[src/rtl/img_pkg.sv]
// img_pkg: shared frame geometry, word type and read-state encoding for the dmem image reader
package img_pkg;
  localparam int IMG_W = 28;
  localparam int IMG_H = 28;
  localparam int NUM_PIX = IMG_W * IMG_H;
  localparam int PIX_PER_WORD = 16;
  localparam int WORDS_PER_IMG = (NUM_PIX + PIX_PER_WORD - 1) / PIX_PER_WORD;
  localparam int DMEM_AW = 7;
  typedef enum logic [1:0] {IDLE, RUN, DONE} rd_state_t;
  typedef logic [255:0] pix_word_t;
endpackage

[src/rtl/dmem_word_prefetch.sv]
// dmem_word_prefetch: issues word reads, tracks the read delay line and holds a one-deep prefetch word
module dmem_word_prefetch
  import img_pkg::*;
#(
  parameter logic [DMEM_AW-1:0] BASE_ADDR = 7'd1,
  parameter int RD_LAT = 1
) (
  input  logic               clk,
  input  logic               rst_n,
  input  logic               req,
  input  logic               pop,
  input  logic               flush,
  input  pix_word_t          dmem_q,
  output logic               rden,
  output logic [DMEM_AW-1:0] addr,
  output logic               full,
  output pix_word_t          word
);
  localparam int FW = $clog2(RD_LAT + 1);
  logic [5:0] wcnt_q, wcnt_d;
  logic [RD_LAT-1:0] pipe_q, pipe_d;
  logic [FW-1:0] fcnt_q, fcnt_d;
  pix_word_t pf_q, pf_d;
  logic pf_full_q, pf_full_d;
  logic arrive;
  always_comb begin
    arrive = pipe_q[RD_LAT-1] & !flush & (fcnt_q == '0);
    rden = req & !flush & (wcnt_q < 6'(WORDS_PER_IMG)) & (pipe_q == '0) & !pf_full_q;
    addr = rden ? BASE_ADDR + DMEM_AW'(wcnt_q) : '0;
    full = pf_full_q | arrive;
    word = pf_full_q ? pf_q : dmem_q;
    wcnt_d = flush ? '0 : wcnt_q + 6'(rden);
    pipe_d = (pipe_q << 1) | RD_LAT'(rden);
    fcnt_d = flush ? FW'(RD_LAT) : (fcnt_q != '0 ? fcnt_q - 1'b1 : '0);
    pf_full_d = !flush & (pf_full_q ? !pop : arrive & !pop);
    pf_d = (arrive & !pf_full_q) ? dmem_q : pf_q;
  end
  always_ff @(posedge clk or negedge rst_n) begin
    if (!rst_n) begin
      wcnt_q <= '0;
      pipe_q <= '0;
      fcnt_q <= '0;
      pf_q <= '0;
      pf_full_q <= 1'b0;
    end else begin
      wcnt_q <= wcnt_d;
      pipe_q <= pipe_d;
      fcnt_q <= fcnt_d;
      pf_q <= pf_d;
      pf_full_q <= pf_full_d;
    end
  end
endmodule

[src/rtl/dmem_img_reader.sv]
// dmem_img_reader: fetches one packed 28x28 frame from dmem and streams its pixels with row/col/last tags
module dmem_img_reader
  import img_pkg::*;
#(
  parameter logic [DMEM_AW-1:0] BASE_ADDR = 7'd1,
  parameter int RD_LAT = 1
) (
  input  logic               pxlclk,
  input  logic               rst_n,
  input  logic               iStart,
  input  logic               iAbort,
  output logic               oDmem_rden,
  output logic [DMEM_AW-1:0] oDmem_addr,
  input  logic [255:0]       iDmem_q,
  output logic               oPxl_valid,
  input  logic               iPxl_ready,
  output logic [15:0]        oPxl_data,
  output logic [4:0]         oPxl_row,
  output logic [4:0]         oPxl_col,
  output logic               oPxl_last,
  output logic               oBusy,
  output logic               oDone
);
  rd_state_t state_q, state_d;
  logic start_q, valid_q, valid_d;
  logic [3:0] idx_q, idx_d;
  logic [9:0] cnt_q, cnt_d;
  logic [4:0] row_q, row_d, col_q, col_d;
  pix_word_t cur_q, cur_d, pf_word;
  logic launch, run, hs, last_hs, pop, full, col_end;
  dmem_word_prefetch #(.BASE_ADDR(BASE_ADDR), .RD_LAT(RD_LAT)) u_pf (
    .clk(pxlclk),
    .rst_n(rst_n),
    .req(run & !iAbort),
    .pop(pop),
    .flush(!run | iAbort),
    .dmem_q(iDmem_q),
    .rden(oDmem_rden),
    .addr(oDmem_addr),
    .full(full),
    .word(pf_word)
  );
  always_comb begin
    launch = (state_q == IDLE) & iStart & !start_q;
    run = state_q == RUN;
    hs = valid_q & iPxl_ready;
    last_hs = hs & (cnt_q == 10'(NUM_PIX - 1));
    col_end = col_q == 5'(IMG_W - 1);
    pop = run & !iAbort & full & !last_hs & (!valid_q | (hs & (idx_q == 4'(PIX_PER_WORD - 1))));
    state_d = iAbort ? IDLE : launch ? RUN : (run & last_hs) ? DONE : (state_q == DONE) ? IDLE : state_q;
    valid_d = run & !iAbort & (pop | (valid_q & !(hs & ((idx_q == 4'(PIX_PER_WORD - 1)) | last_hs))));
    cur_d = pop ? pf_word : cur_q;
    idx_d = launch ? '0 : idx_q + 4'(hs);
    cnt_d = launch ? '0 : cnt_q + 10'(hs);
    col_d = launch ? '0 : hs ? (col_end ? '0 : col_q + 5'd1) : col_q;
    row_d = launch ? '0 : (hs & col_end) ? row_q + 5'd1 : row_q;
    oPxl_valid = valid_q;
    oPxl_data = valid_q ? cur_q[{idx_q, 4'd0} +: 16] : '0;
    oPxl_row = valid_q ? row_q : '0;
    oPxl_col = valid_q ? col_q : '0;
    oPxl_last = valid_q & (cnt_q == 10'(NUM_PIX - 1));
    oBusy = run;
    oDone = state_q == DONE;
  end
  always_ff @(posedge pxlclk or negedge rst_n) begin
    if (!rst_n) begin
      state_q <= IDLE;
      start_q <= 1'b0;
      valid_q <= 1'b0;
      idx_q <= '0;
      cnt_q <= '0;
      row_q <= '0;
      col_q <= '0;
      cur_q <= '0;
    end else begin
      state_q <= state_d;
      start_q <= iStart;
      valid_q <= valid_d;
      idx_q <= idx_d;
      cnt_q <= cnt_d;
      row_q <= row_d;
      col_q <= col_d;
      cur_q <= cur_d;
    end
  end
endmodule

[config.mk]
export PLATFORM = asap7
export DESIGN_NAME = dmem_img_reader
export DESIGN_NICKNAME = d
export VERILOG_FILES = /design/src/rtl/img_pkg.sv /design/src/rtl/dmem_word_prefetch.sv /design/src/rtl/dmem_img_reader.sv
export SDC_FILE = /design/constraint.sdc
export NUM_CORES = 1
export LEC_CHECK = 0
export ABC_AREA = 0
export BUFFER_PORTS_ARGS = -buffer_cell BUFx2_ASAP7_75t_R
export CAP_MARGIN = 20
export CORE_MARGIN = 1
export CORE_UTILIZATION = 45
export CORNER = BC
export DETAILED_ROUTE_END_ITERATION = 12
export PLACE_DENSITY = 0.65
export SETUP_SLACK_MARGIN = 20.0
export SLEW_MARGIN = 0
export SYNTH_ARGS = -nofsm -noshare
export SYNTH_HDL_FRONTEND = slang
export SYNTH_SLANG_ARGS = --single-unit
[constraint.sdc]
# times in ps, capacitances in fF
create_clock -name pxlclk -period 690 [get_ports pxlclk]
set_input_delay 138 -clock pxlclk [delete_from_list [all_inputs] [get_ports pxlclk]]
set_output_delay 138 -clock pxlclk [all_outputs]
set_load 3 [all_outputs]
==> Word level (Yosys, flattened, before mapping) <==
Index checks and enable logic that the tools add are counted.
W data, S select, Z words.
{ "classes": {"addsub": 7, "magnitude_cmp": 1, "eq_ne": 5, "n_shift": 1, "n_mux": 20, "bitwise": 31, "n_reduce_logical": 13} }
{ "ops": {"columns": ["op", "count"], "rows": [
  ["$mux W256", 1],
  ["$shiftx A256 B9 Y16", 1],
  ["$mux W5", 7],
  ["$and A1 B1 Y1", 24],
  ["$mux W16", 1],
  ["$add A10 B1 Y10", 1],
  ["$add A5 B1 Y5 const B", 2],
  ["$eq A10 B10 Y1 const B", 1],
  ["$mux W10", 1],
  ["$logic_not A1 Y1", 9],
  ["$mux W2", 4],
  ["$add A1 B6 Y7 const A", 1],
  ["$mux W7", 1],
  ["$add A6 B1 Y6", 1],
  ["$lt A6 B6 Y1 const B", 1],
  ["$mux W6", 1],
  ["$eq A5 B5 Y1 const B", 1],
  ["$or A1 B1 Y1", 5],
  ["$add A4 B1 Y4", 1],
  ["$eq A4 B4 Y1 const B", 1],
  ["$mux W4", 1],
  ["$reduce_bool A2 Y1", 2],
  ["$reduce_bool A4 Y1", 1],
  ["$mux W1", 3],
  ["other kinds (5)", 6]
]} }
{ "totals": {"register_bits": 549, "in_bits": 261, "output_inout_bits": 38, "elab_cells": 91} }

==> Depth between registers and ports, before layout <==
Gate-level depths: netlist (run 1).
{ "depth": {"ltp_word": 14, "depth_mapped": 8, "depth_no_buf": 5} }

==> Modules after synthesis <==
A second synthesis (run 1) with hierarchy kept.
{ "hier_totals": {"hier_cells": 2829, "hier_area_um2": 418.009} }
{ "by_module_without_submodules": {"columns": ["mod", "n_inst", "cells_per_inst", "area_each_um2", "seq_area_each_um2"], "rows": [
  ["dmem_img_reader", 1, 1367, 212.168, 107.659],
  ["dmem_word_prefetch", 1, 1462, 205.840, 100.456]
]} }

==> Least setup slack after synthesis (run 1) <==
No wires, ideal clock.
{ "synth_timing": {"path_kind": "input port to output port", "startpoint": "input port iAbort", "endpoint": "output port oDmem_addr[2]", "arrival_time_ps": 240.6, "required_time_ps": 552.0, "setup_slack_ps": 311.4, "cell_stages": 4, "n_path_buf": 0, "cell_sequence": "NOR2x2 AND4x1 AND2x2 AND3x1"} }
{ "synth_between": {"elab_chain_len": 7, "word_cells_on_any_way": 9, "cone_classes": "mux: 1; bitwise: 6; reduce/logical: 2"} }
{ "synth_rtl": {"columns": ["item", "line_no", "source"], "rows": [
  ["start, declared", "dmem_img_reader.sv:11", "input logic iAbort,"],
  ["$logic_not A1 Y1 / $or A1 B1 Y1 (equally long branches)", "dmem_img_reader.sv:34, dmem_img_reader.sv:36", null],
  ["$and A1 B1 Y1 / $logic_not A1 Y1 (equally long branches)", "dmem_img_reader.sv:34, dmem_word_prefetch.sv:28", null],
  ["$and A1 B1 Y1 * (4 in series)", "dmem_word_prefetch.sv:28", "rden = req & !flush & (wcnt_q < 6'(WORDS_PER_IMG)) & (pipe_q == '0) & !pf_full_q;"],
  ["net oDmem_rden", "dmem_img_reader.sv:12", "output logic oDmem_rden,"],
  ["$mux W7 *", "dmem_word_prefetch.sv:29", "addr = rden ? BASE_ADDR + DMEM_AW'(wcnt_q) : '0;"],
  ["end, declared", "dmem_img_reader.sv:13", "output logic [DMEM_AW-1:0] oDmem_addr,"]
]} }
Mark *: on every way through the listed nets, which the timed path passes. The rest lies on a longest branch.

==> Final worst setup path (run 1) <==
{ "layout_timing": {"startpoint": "register idx_q[2]", "endpoint": "output port oPxl_data[1]"} }
{ "layout_between": {"elab_chain_len": 2} }
{ "layout_rtl": {"columns": ["item", "line_no", "source"], "rows": [
  ["start, declared", "dmem_img_reader.sv:26", "logic [3:0] idx_q, idx_d;"],
  ["start signal, assigned", "dmem_img_reader.sv:79", "idx_q <= idx_d;"],
  ["$shiftx A256 B9 Y16", "dmem_img_reader.sv:58", "oPxl_data = valid_q ? cur_q[{idx_q, 4'd0} +: 16] : '0;"],
  ["$mux W16", "dmem_img_reader.sv:58", null],
  ["end, declared", "dmem_img_reader.sv:17", "output logic [15:0] oPxl_data,"]
]} }
No other way between the ends.

==> results of run 1 <==
-- where the power goes --
| part | switching [mW] | leakage [nW] | internal (mW) | total (mW) |
|---|---|---|---|---|
| Clock | 0.451 | 12.3 | 0.478 | 0.929 |
| Sequential | 0.0431 | 63.0 | 0.953 | 0.997 |
| Combinational | 0.138 | 176 | 0.130 | 0.268 |
-- worst max-delay path by stage --
stage | end | depth (start not counted) | startpoint | slack (ps)
CTS | oPxl_data[2] | 6 | idx_q[2] | 177
global route | oPxl_data[2] | 6 | idx_q[2] | 158
global placement | cur_q[58] | 7 | iAbort | 232
detailed placement | cur_q[79] | 7 | iAbort | 232
finish | oPxl_data[1] | 6 | idx_q[2] | 165
floorplan | oDmem_addr[2] | 4 | iAbort | 311
-- cell families (layout without fill, tap and decap cells) --
logic type      Yosys count  count (layout)  synth area share
compound gates          951             951             0.215
xor+xnor                 14              14           0.00523
flops                   549             549             0.485
other cells               2             550          0.000204
simple gates           1057            1057             0.218
buf+inv                 530             669            0.0773
-- layout by cell type, fill, tap and decap left out, types with 23 or more instances in the layout --
cell           n
TIEHIx1      549
INVx1        270
AO21x1       512
NAND2x1      145
DFFASRHQNx1  549
OR3x1        323
BUFx6f        23
OA21x2       274
OA211x2      124
BUFx2        297
NOR2x1       524
BUFx16f       28
-- registers in the layout, summed over array words and instances (netlist names) --
| signal | count |
|---|---|
| col_q | 5 |
| state_q | 2 |
| idx_q | 4 |
| u_pf.wcnt_q | 6 |
| cur_q | 256 |
| row_q | 5 |
| oPxl_valid | 1 |
| u_pf.pf_full_q | 1 |
| u_pf.fcnt_q | 1 |
| cnt_q | 10 |
| start_q | 1 |
| u_pf.pipe_q | 1 |
| u_pf.pf_q | 256 |
-- through the flow --
| stage | hold WS [ps] | power (mW) | setup slack (ps) | instances |
|---|---|---|---|---|
| 3_3_place_gp | 39.2 | 1.28 | 232 | 4020 |
| 6_report | 39.6 | 2.19 | 165 | 4076 |
| 4_1_cts | 39.7 | 2.20 | 177 | 4076 |
| 3_5_place_dp | 39.5 | 1.28 | 232 | 4020 |
| 5_1_grt | 40.9 | 2.25 | 158 | 4076 |
| 2_1_floorplan | 38.2 | 1.19 | 311 | 3651 |
-- metal layers --
| metal | up-vias | wire (um) | GRT usage | share of wire |
|---|---|---|---|---|
| M4 | 223 | 985 | 0.0182 | 0.097 |
| M3 | 1751 | 4860 | 0.216 | 0.48 |
| M2 | 17500 | 4010 | 0.286 | 0.40 |
| M5 | 0 | 270 | 0.0186 | 0.027 |
| M1 | 11100 | - | - | - |
| M7 | - | 0 | 0 | 0 |
| M6 | 0 | 0 | 0 | 0 |
-- layout make-up --
type,count,area [um^2],share of cell area
Clock buffer,39,11.2,0.0232
Clock inverter,17,1.94,0.00404
Inverter,272,11.9,0.0248
Multi-Input combinational cell,2022,188,0.391
Sequential cell,549,208,0.433
Tap cell,286,8.34,0.0174
Tie cell,550,24.1,0.0501
Timing Repair Buffer,341,26.9,0.0561
==> results_dict.tcl, run 1 <==
set metrics [dict create \
    status "complete, but fails checks" \
    violations "max-slew violations" \
    wl_per_cell_um 2.49 \
    port_buffers 297 \
    grt_pass1_wl_mm 15.2 \
    skew_ps 9.74 \
    dpl_cell_area_um2 467 \
    hold_start "cur_q[0]" \
    rr_worst_depth 7 \
    slew_headroom -0.0153 \
    setup_viol 0 \
    rsz0062_at_grt "no" \
    required_ps 552 \
    endpoint_kind "output port" \
    h-tree-depth 1 \
    die_w_um 32.9 \
    fp.dieH_um 32.9 \
    critPathArrivalTime_ps 387 \
    syn_avg_cell_area_um2 0.138 \
    root_buffer "BUFx8" \
    ys_types 34 \
    yosysTopAreaCellShare 0.485 \
    ys_seq_elements 549 \
    max_stage_delay_ps 96 \
    cts_resized 0 \
    ir_drop_v 0.00324 \
    path_max_fanout 36 \
    synth.area.top_cells "DFFASRHQNx1, NOR2x1, AO21x1" \
    crit_path_start_kind "flip-flop" \
    r2r-end "cur_q[147]" \
    path_clk_slew_ps 17 \
    cp_cell_sequence "BUFx3, INVx1, OR3x1, OA21x2, AO32x1, BUFx2" \
    hpwl_mm 7.08 \
    placementRows 114 \
    worstSkewPairLatency_ps 81 \
    final_util 0.506 \
    grt_max_degree 120 \
    vias 30500 \
    initial_core_util 0.452 \
    finalCriticalPeriod_ps 525 \
    worst-setup-path-type "flip-flop to output port" \
    min_path_cells 1 \
    ant_nets 0 \
    wirelength_mm 10.1 \
    hold_viol 0 \
    path_delay_family "buffers and inverters" \
    yosysMostFrequentCell "DFFASRHQNx1" \
    holdPathEnd "cur_q[0]" \
    ys_warn_count 1 \
    fmax_mhz 1910 \
    min_period_over_period 0.760 \
    reg2reg_from "idx_q[0]" \
    cts_hold_buf 0 \
    hold_class "flip-flop to flip-flop" \
    drive_gt1_frac 0.224 \
    synth_flop_cell "DFFASRHQNx1" \
    grt_overflow_total 0 \
    finalMaxSlewViolations 10 \
    ios 299 \
    grt_usage 0.110 \
    grt_pass1_vias 26200 \
    synthTopCellsByCount "DFFASRHQNx1, NOR2x1, AO21x1, OR3x1, OA21x2" \
    crit_buf_inv 3 \
    gp_congestion 0.583 \
    core_um2 949 \
    cts_buffers 30 \
    maxCapViolations 0 \
    diodes 0 \
    yosys.area.top_type "DFFASRHQNx1" \
    dr.pass1.iters 4 \
    dieArea_um2 1080 \
    critical_path.slowest_cell "INVx1" \
    nNetsFinal 4027 \
    cts_tree "built" \
    tightest_slew_ps 325 \
    nFillCells 5085 \
    synthArstFlopShare 1.00 \
    power.density_nw_per_um2 4560 \
    timing.setup.tns_ps 0 \
    p_leak_nw 251 \
    design_area_um2 481 \
    postSynthCellCount 3103 \
    initialDrtViolationCount 986 \
    cts.sinks 549 \
    netlist_area_um2 429 \
    post-cts-setup-buffer-count 0 \
    drc_errors 0 \
    synth_seq_area_share 0.485 \
    clock_path_buffers 3 \
    areaGrowthSynthToFinish_pct 12.0 \
    r2r_slack_ps 229 \
    viasPerCell 7.49 \
]
Power figures use the tool's default switching activity.
==> run 2: changes to the inputs <==
--- a/config.mk
+++ b/config.mk
@@ -5,14 +5,13 @@
 export SDC_FILE = /design/constraint.sdc
 export NUM_CORES = 1
 export LEC_CHECK = 0
-export ABC_AREA = 0
+export ABC_AREA = 1
 export BUFFER_PORTS_ARGS = -buffer_cell BUFx2_ASAP7_75t_R
 export CAP_MARGIN = 20
 export CORE_MARGIN = 1
 export CORE_UTILIZATION = 45
 export CORNER = BC
 export DETAILED_ROUTE_END_ITERATION = 12
-export PLACE_DENSITY = 0.65
 export SETUP_SLACK_MARGIN = 20.0
 export SLEW_MARGIN = 0
 export SYNTH_ARGS = -nofsm -noshare
==> constraint.sdc (replaced) <==
# times in ps, capacitances in fF
create_clock -name pxlclk -period 505 [get_ports pxlclk]
set_input_delay 101 -clock pxlclk [delete_from_list [all_inputs] [get_ports pxlclk]]
set_output_delay 101 -clock pxlclk [all_outputs]
set_load 3 [all_outputs]
==> run 2 against run 1 <==
The run still ends with max-slew violations unresolved. Die area up 16%. Final area up 16%. Clock power up 37%. Core utilization down 0.41 points. Non-clock buffer count up 45. Setup slack worse by 110 ps. Critical path type unchanged. Largest cell class is now multi-input gates.
==> results_dict.tcl, run 2 <==
set metrics [dict create \
    rr_worst_depth 8 \
    final_common_cell "INVx1" \
    ir_drop_v 0.00356 \
    synth_comb_area_leader "simple AND/OR/NAND/NOR gates" \
    cts_hold_buf 0 \
    crit_path_start_kind "flip-flop" \
    nNetsFinal 4937 \
    ys_warn_count 1 \
    grt_overflow_total 0 \
    yosys.area.top_type "DFFASRHQNx1" \
    fp.dieH_um 35.5 \
    slew_headroom -0.182 \
    yosysTopAreaCellShare 0.413 \
    drc_errors 0 \
    ios 299 \
    p_leak_nw 266 \
    critical_path.slowest_cell "DFFASRHQNx1" \
    power.density_nw_per_um2 4970 \
    tightest_slew_ps 378 \
    synth_compound_area_frac 0.222 \
    clock_path_buffers 3 \
    grt_max_degree 125 \
    finalMaxSlewViolations 62 \
    wl_per_cell_um 2.23 \
    worstSkewPairLatency_ps 83 \
    synth.area.top_cells "DFFASRHQNx1, NOR2x1, AO21x1" \
    setup_viol 0 \
    status "complete, but fails checks" \
    root_buffer "BUFx8" \
    max_stage_delay_ps 51 \
    endpoint_kind "output port" \
    largest_registers "cur_q (256), u_pf.pf_q (256), cnt_q (10)" \
    maxCapViolations 0 \
    vias 33200 \
    syn_avg_cell_area_um2 0.127 \
    viasPerCell 6.64 \
    path_common_cell "AO21x1" \
    hold_viol 0 \
    finalPower_mw 2.77 \
    fmax_mhz 2210 \
    initialDrtViolationCount 862 \
    port_buffers 297 \
    path_max_fanout 92 \
    final_cell_mix "INVx1, NOR2x1, AO21x1" \
    grt_pass1_vias 29500 \
    areaGrowthSynthToFinish_pct 10.7 \
    critPathArrivalTime_ps 352 \
    min_period_over_period 0.897 \
    synthAdderAreaFrac 0 \
    netlist_area_um2 504 \
    skew_ps 12.0 \
    core_um2 1110 \
    rsz0062_at_grt "no" \
    worst-setup-path-type "flip-flop to output port" \
    min_path_cells 1 \
    initial_core_util 0.454 \
    finalCriticalPeriod_ps 453 \
    hold_class "input pin to flip-flop" \
    synthArstFlopShare 1.00 \
    r2r_slack_ps 133 \
    violations "max-slew violations" \
    synth_flop_cell "DFFASRHQNx1" \
    placementRows 123 \
    cts_buffers 31 \
    yosysMostFrequentCell "INVx1" \
    hold_start "iStart" \
    ant_nets 0 \
    ys_types 31 \
    timing.setup.tns_ps 0 \
    path_clk_slew_ps 16 \
    postSynthCellCount 3966 \
    cts.sinks 549 \
    synthTopCellsByCount "INVx1, NOR2x1, AO21x1, DFFASRHQNx1, AOI21x1" \
    cts_tree "built" \
    die_w_um 35.5 \
    cp_cell_sequence "BUFx6f, BUFx12f, AO21x1, AO21x1, NAND2x1, OAI21x1, AOI21x1, BUFx2" \
    yosys.area_share.simple 0.246 \
    wirelength_mm 11.2 \
    r2r-end "cur_q[198]" \
    drive_gt1_frac 0.174 \
    hpwl_mm 8.20 \
    synth_xor_area_frac 0.000637 \
    grt_usage 0.106 \
    grt_pass1_wl_mm 16.9 \
    holdPathEnd "start_q" \
    dieArea_um2 1260 \
    diodes 0 \
    gp_congestion 0.571 \
    dr.pass1.iters 5 \
    required_ps 404 \
    h-tree-depth 1 \
    synth_seq_area_share 0.413 \
    ys_seq_elements 549 \
    reg2reg_from "oPxl_valid" \
]
[run 2: cell types whose count changed after synthesis, moves of 22 or more]
| cell | change |
|---|---|
| OA21x2 | -234 |
| NOR2x2 | +300 |
| AOI21x1 | +306 |
| OR3x1 | -322 |
| OAI21x1 | +24 |
| AO21x1 | +238 |
| OA211x2 | -122 |
| NOR2x1 | +256 |
| INVx1 | +530 |
| BUFx12f | +22 |
| NAND2x1 | -83 |
[run 2: per-stage QoR]
step	cell area (um^2)	worst slack, ps	std cells	hold WS [ps]	util
finish	558	52.2	5006	17.4	0.502
global placement	544	145	4948	41.4	0.490
global route	558	41.7	5006	10.4	0.502
floorplan	528	195	4514	39.6	-
CTS	556	52.7	5003	9.42	0.501
detailed placement	544	139	4948	42.2	0.490
[run 2: final cells by class]
type                            instances  area (um^2)
Fill cell                            6199          553
Multi-Input combinational cell       2353          236
Sequential cell                       549          208
Inverter                              805         35.3
Timing Repair Buffer                  386         32.5
Tie cell                              550         24.1
Clock buffer                           45         11.7
Tap cell                              308         8.98
Clock inverter                         10        0.919
[run 2: kinds of logic (layout without fill, tap and decap cells)]
group                  after synthesis  count (layout)
other                                2             550
AO/OA/AOI/OAI                     1149            1149
flip-flops                         549             549
AND/OR/NAND/NOR                   1202            1202
buffers and inverters             1062            1246
XOR/XNOR                             2               2
[run 2: how the worst max path moves through the flow]
stage | startpoint | slack (ps) | endpoint | cells past startpoint
after detailed placement | iAbort | 139 | cur_q[104] | 9
after global routing | idx_q[0] | 42 | oPxl_data[14] | 8
after global placement | idx_q[0] | 145 | oPxl_data[14] | 8
after CTS | idx_q[0] | 53 | oPxl_data[14] | 8
after floorplan | iAbort | 195 | oDmem_addr[4] | 6
final | idx_q[0] | 52 | oPxl_data[7] | 8
[run 2: power breakdown]
| group | switching (mW) | internal [mW] | leakage (nW) | total, mW |
|---|---|---|---|---|
| registers | 0.0480 | 1.04 | 55.3 | 1.09 |
| logic | 0.255 | 0.162 | 199 | 0.418 |
| clock network | 0.607 | 0.663 | 12.2 | 1.27 |
| total | 0.910 | 1.86 | 266 | 2.77 |
[run 2: worst max-delay path: cells and delay by family (launching register included)]
family / cells / cell delay (ps)
flops: 1 / 51
simple gates: 1 / 11
compound gates: 4 / 62
buf+inv: 3 / 94
[run 2: layer usage]
metal	share of wire	GRT usage	up-vias	routed length, um
M1	-	-	12900	-
M2	0.41	0.270	18700	4630
M3	0.49	0.213	1419	5470
M4	0.070	0.0177	220	786
M5	0.026	0.0167	0	292
M6	0	0	0	0
M7	0	0	-	0
[run 2: what timing repair did]
action | CTS | global route
gates resized for setup | 0 | 2
setup buffers | 0 | 0
endpoints found under the hold margin | 0 | 0
endpoints found under the setup margin | 0 | 6
==> run 3: changes to the inputs <==
--- a/config.mk
+++ b/config.mk
@@ -5,13 +5,12 @@
 export SDC_FILE = /design/constraint.sdc
 export NUM_CORES = 1
 export LEC_CHECK = 0
-export ABC_AREA = 1
 export BUFFER_PORTS_ARGS = -buffer_cell BUFx2_ASAP7_75t_R
 export CAP_MARGIN = 20
-export CORE_MARGIN = 1
 export CORE_UTILIZATION = 45
 export CORNER = BC
 export DETAILED_ROUTE_END_ITERATION = 12
+export PLACE_DENSITY = 0.65
 export SETUP_SLACK_MARGIN = 20.0
 export SLEW_MARGIN = 0
 export SYNTH_ARGS = -nofsm -noshare
==> run 3 against run 2 <==
Critical endpoint is now oPxl_data[8]. Sequential power increased by 25%. Via count is 7.3% lower. Largest power group is now sequential cells. Count of clock-buffer cells in the layout did not move. First-iteration DRC count shrank 1.3%. Register-to-register slack got worse by 33 ps. Power rose by 8.7%. The run now ends clean. Global-route usage grew 0.70 points.
==> results_dict.tcl, run 3 (synthesis gave the netlist of run 1 again) <==
set metrics [dict create \
    status "completed" \
    dpl_cell_area_um2 469 \
    grt_pass1_vias 26500 \
    viasPerCell 7.53 \
    dr.pass1.iters 4 \
    initialDrtViolationCount 851 \
    core_um2 949 \
    critical_path.slowest_cell "DFFASRHQNx1" \
    h-tree-depth 1 \
    grt_max_degree 119 \
    tightest_slew_ps 314 \
    cts_buffers 30 \
    wirelength_mm 10.5 \
    p_leak_nw 254 \
    drive_gt1_frac 0.227 \
    grt_pass1_wl_mm 15.5 \
    cp_cell_sequence "BUFx24, OA211x2, OR3x1, AO33x2, BUFx2" \
    hpwl_mm 7.36 \
    fp.dieH_um 32.9 \
    maxCapViolations 0 \
    crit_path_start_kind "flip-flop" \
    slew_headroom 0.0197 \
    initial_core_util 0.452 \
    drc_errors 0 \
    hold_class "input pin to flip-flop" \
    hold_viol 0 \
    die_w_um 32.9 \
    clock_path_buffers 3 \
    endpoint_kind "output port" \
    required_ps 404 \
    ant_nets 0 \
    min_period_over_period 0.932 \
    hold_slack_ps 21.7 \
    finalMaxSlewViolations 0 \
    cts_tree "built" \
    largest_registers "cur_q (256), u_pf.pf_q (256), cnt_q (10)" \
    critPathArrivalTime_ps 370 \
    wl_m3_mm 4.99 \
    finalCriticalPeriod_ps 471 \
    areaGrowthSynthToFinish_pct 12.3 \
    final_cell_mix "DFFASRHQNx1, TIEHIx1, NOR2x1" \
    gp_congestion 0.576 \
    path_max_fanout 76 \
    diodes 0 \
    grt_overflow_total 0 \
    rsz0062_at_grt "no" \
    root_buffer "BUFx8" \
    ios 299 \
    placementRows 114 \
    skew_ps 9.10 \
    post-cts-setup-buffer-count 0 \
    power.density_nw_per_um2 6250 \
    fmax_mhz 2120 \
    setup_viol 0 \
    wl_per_cell_um 2.56 \
    max_stage_delay_ps 79 \
    path_clk_slew_ps 15 \
    worstSkewPairLatency_ps 80 \
    grt_usage 0.113 \
    routed-wl-m4_mm 1.06 \
    dieArea_um2 1080 \
    ir_drop_v 0.00383 \
    nNetsFinal 4042 \
    timing.setup.tns_ps 0 \
    vias 30800 \
    port_buffers 297 \
    wl_m2_mm 4.07 \
    design_area_um2 482 \
    worst-setup-path-type "flip-flop to output port" \
    cts.sinks 549 \
]
-- run 3: cell types whose count changed in the layout (fill, tap and decap cells not counted), sizes merged, moves of 8 or more --
cell / change
NOR2: -556
INV: -534
OR3: +322
AOI21: -306
AO21: -237
OA21: +234
OA211: +122
NAND2: +84
BUF: -30
OAI21: -24
AO33: +10
NAND3: -8
XOR2: +8
-- run 3: final timing paths --
kind | startpoint | endpoint | slack [ps] | cells past startpoint
worst max-delay path | idx_q[0] | oPxl_data[8] | 34 | 5
worst min-delay path | iStart | start_q | 22 | 1
worst max register to register | idx_q[2] | cur_q[166] | 100 | 7
worst min register to register | cur_q[174] | cur_q[174] | 40 | 1
max in group asynchronous | rst_n | u_pf.pf_q[19] | 300 | 2
min in group asynchronous | rst_n | u_pf.pf_q[148] | 26 | 1
-- run 3: cell type report --
type                       instances  area, um^2
tie                              550        24.1
fill                            5141         467
clock buffer                      45        11.9
inverter                         272        12.0
clock inverter                    10        1.11
timing repair buffer             356        28.5
tap                              286        8.34
multi-input combinational       2022         188
sequential                       549         208
-- run 3: what timing repair did --
action / in CTS / in global routing
setup endpoints to repair: 0 / 2
hold buffers: 0 / 0
gates resized for setup: 0 / 1
endpoints found under the hold margin: 0 / 0
-- run 3: report_power, final --
| part | switching, mW | total [mW] | internal [mW] |
|---|---|---|---|
| Combinational | 0.192 | 0.371 | 0.178 |
| Clock | 0.604 | 1.28 | 0.679 |
| Sequential | 0.0594 | 1.36 | 1.30 |
-- run 3: worst max-delay path, delay by kind of cell (launching register included) --
kind / cells / cell delay [ps]
flip-flops: 1 / 79
AO/OA/AOI/OAI: 2 / 83
AND/OR/NAND/NOR: 1 / 25
buffers and inverters: 2 / 58
-- run 3: routing by layer --
layer  up-vias  track usage  share of wire
M1       11100            -              -
M2       17600        0.286           0.39
M3        1855        0.223           0.48
M4         248       0.0230           0.10
M5           4       0.0223          0.033
M6           0            0              0
M7           -            0              0
-- run 3: per-stage QoR --
stage,power (mW),std cells,utilization,setup WS (ps)
CTS,3.03,4089,0.508,49.7
finish,3.01,4090,0.508,34.2
global placement,1.76,4034,0.494,121
global route,3.10,4090,0.508,31.3
floorplan,1.63,3651,-,200
detailed placement,1.76,4034,0.494,118
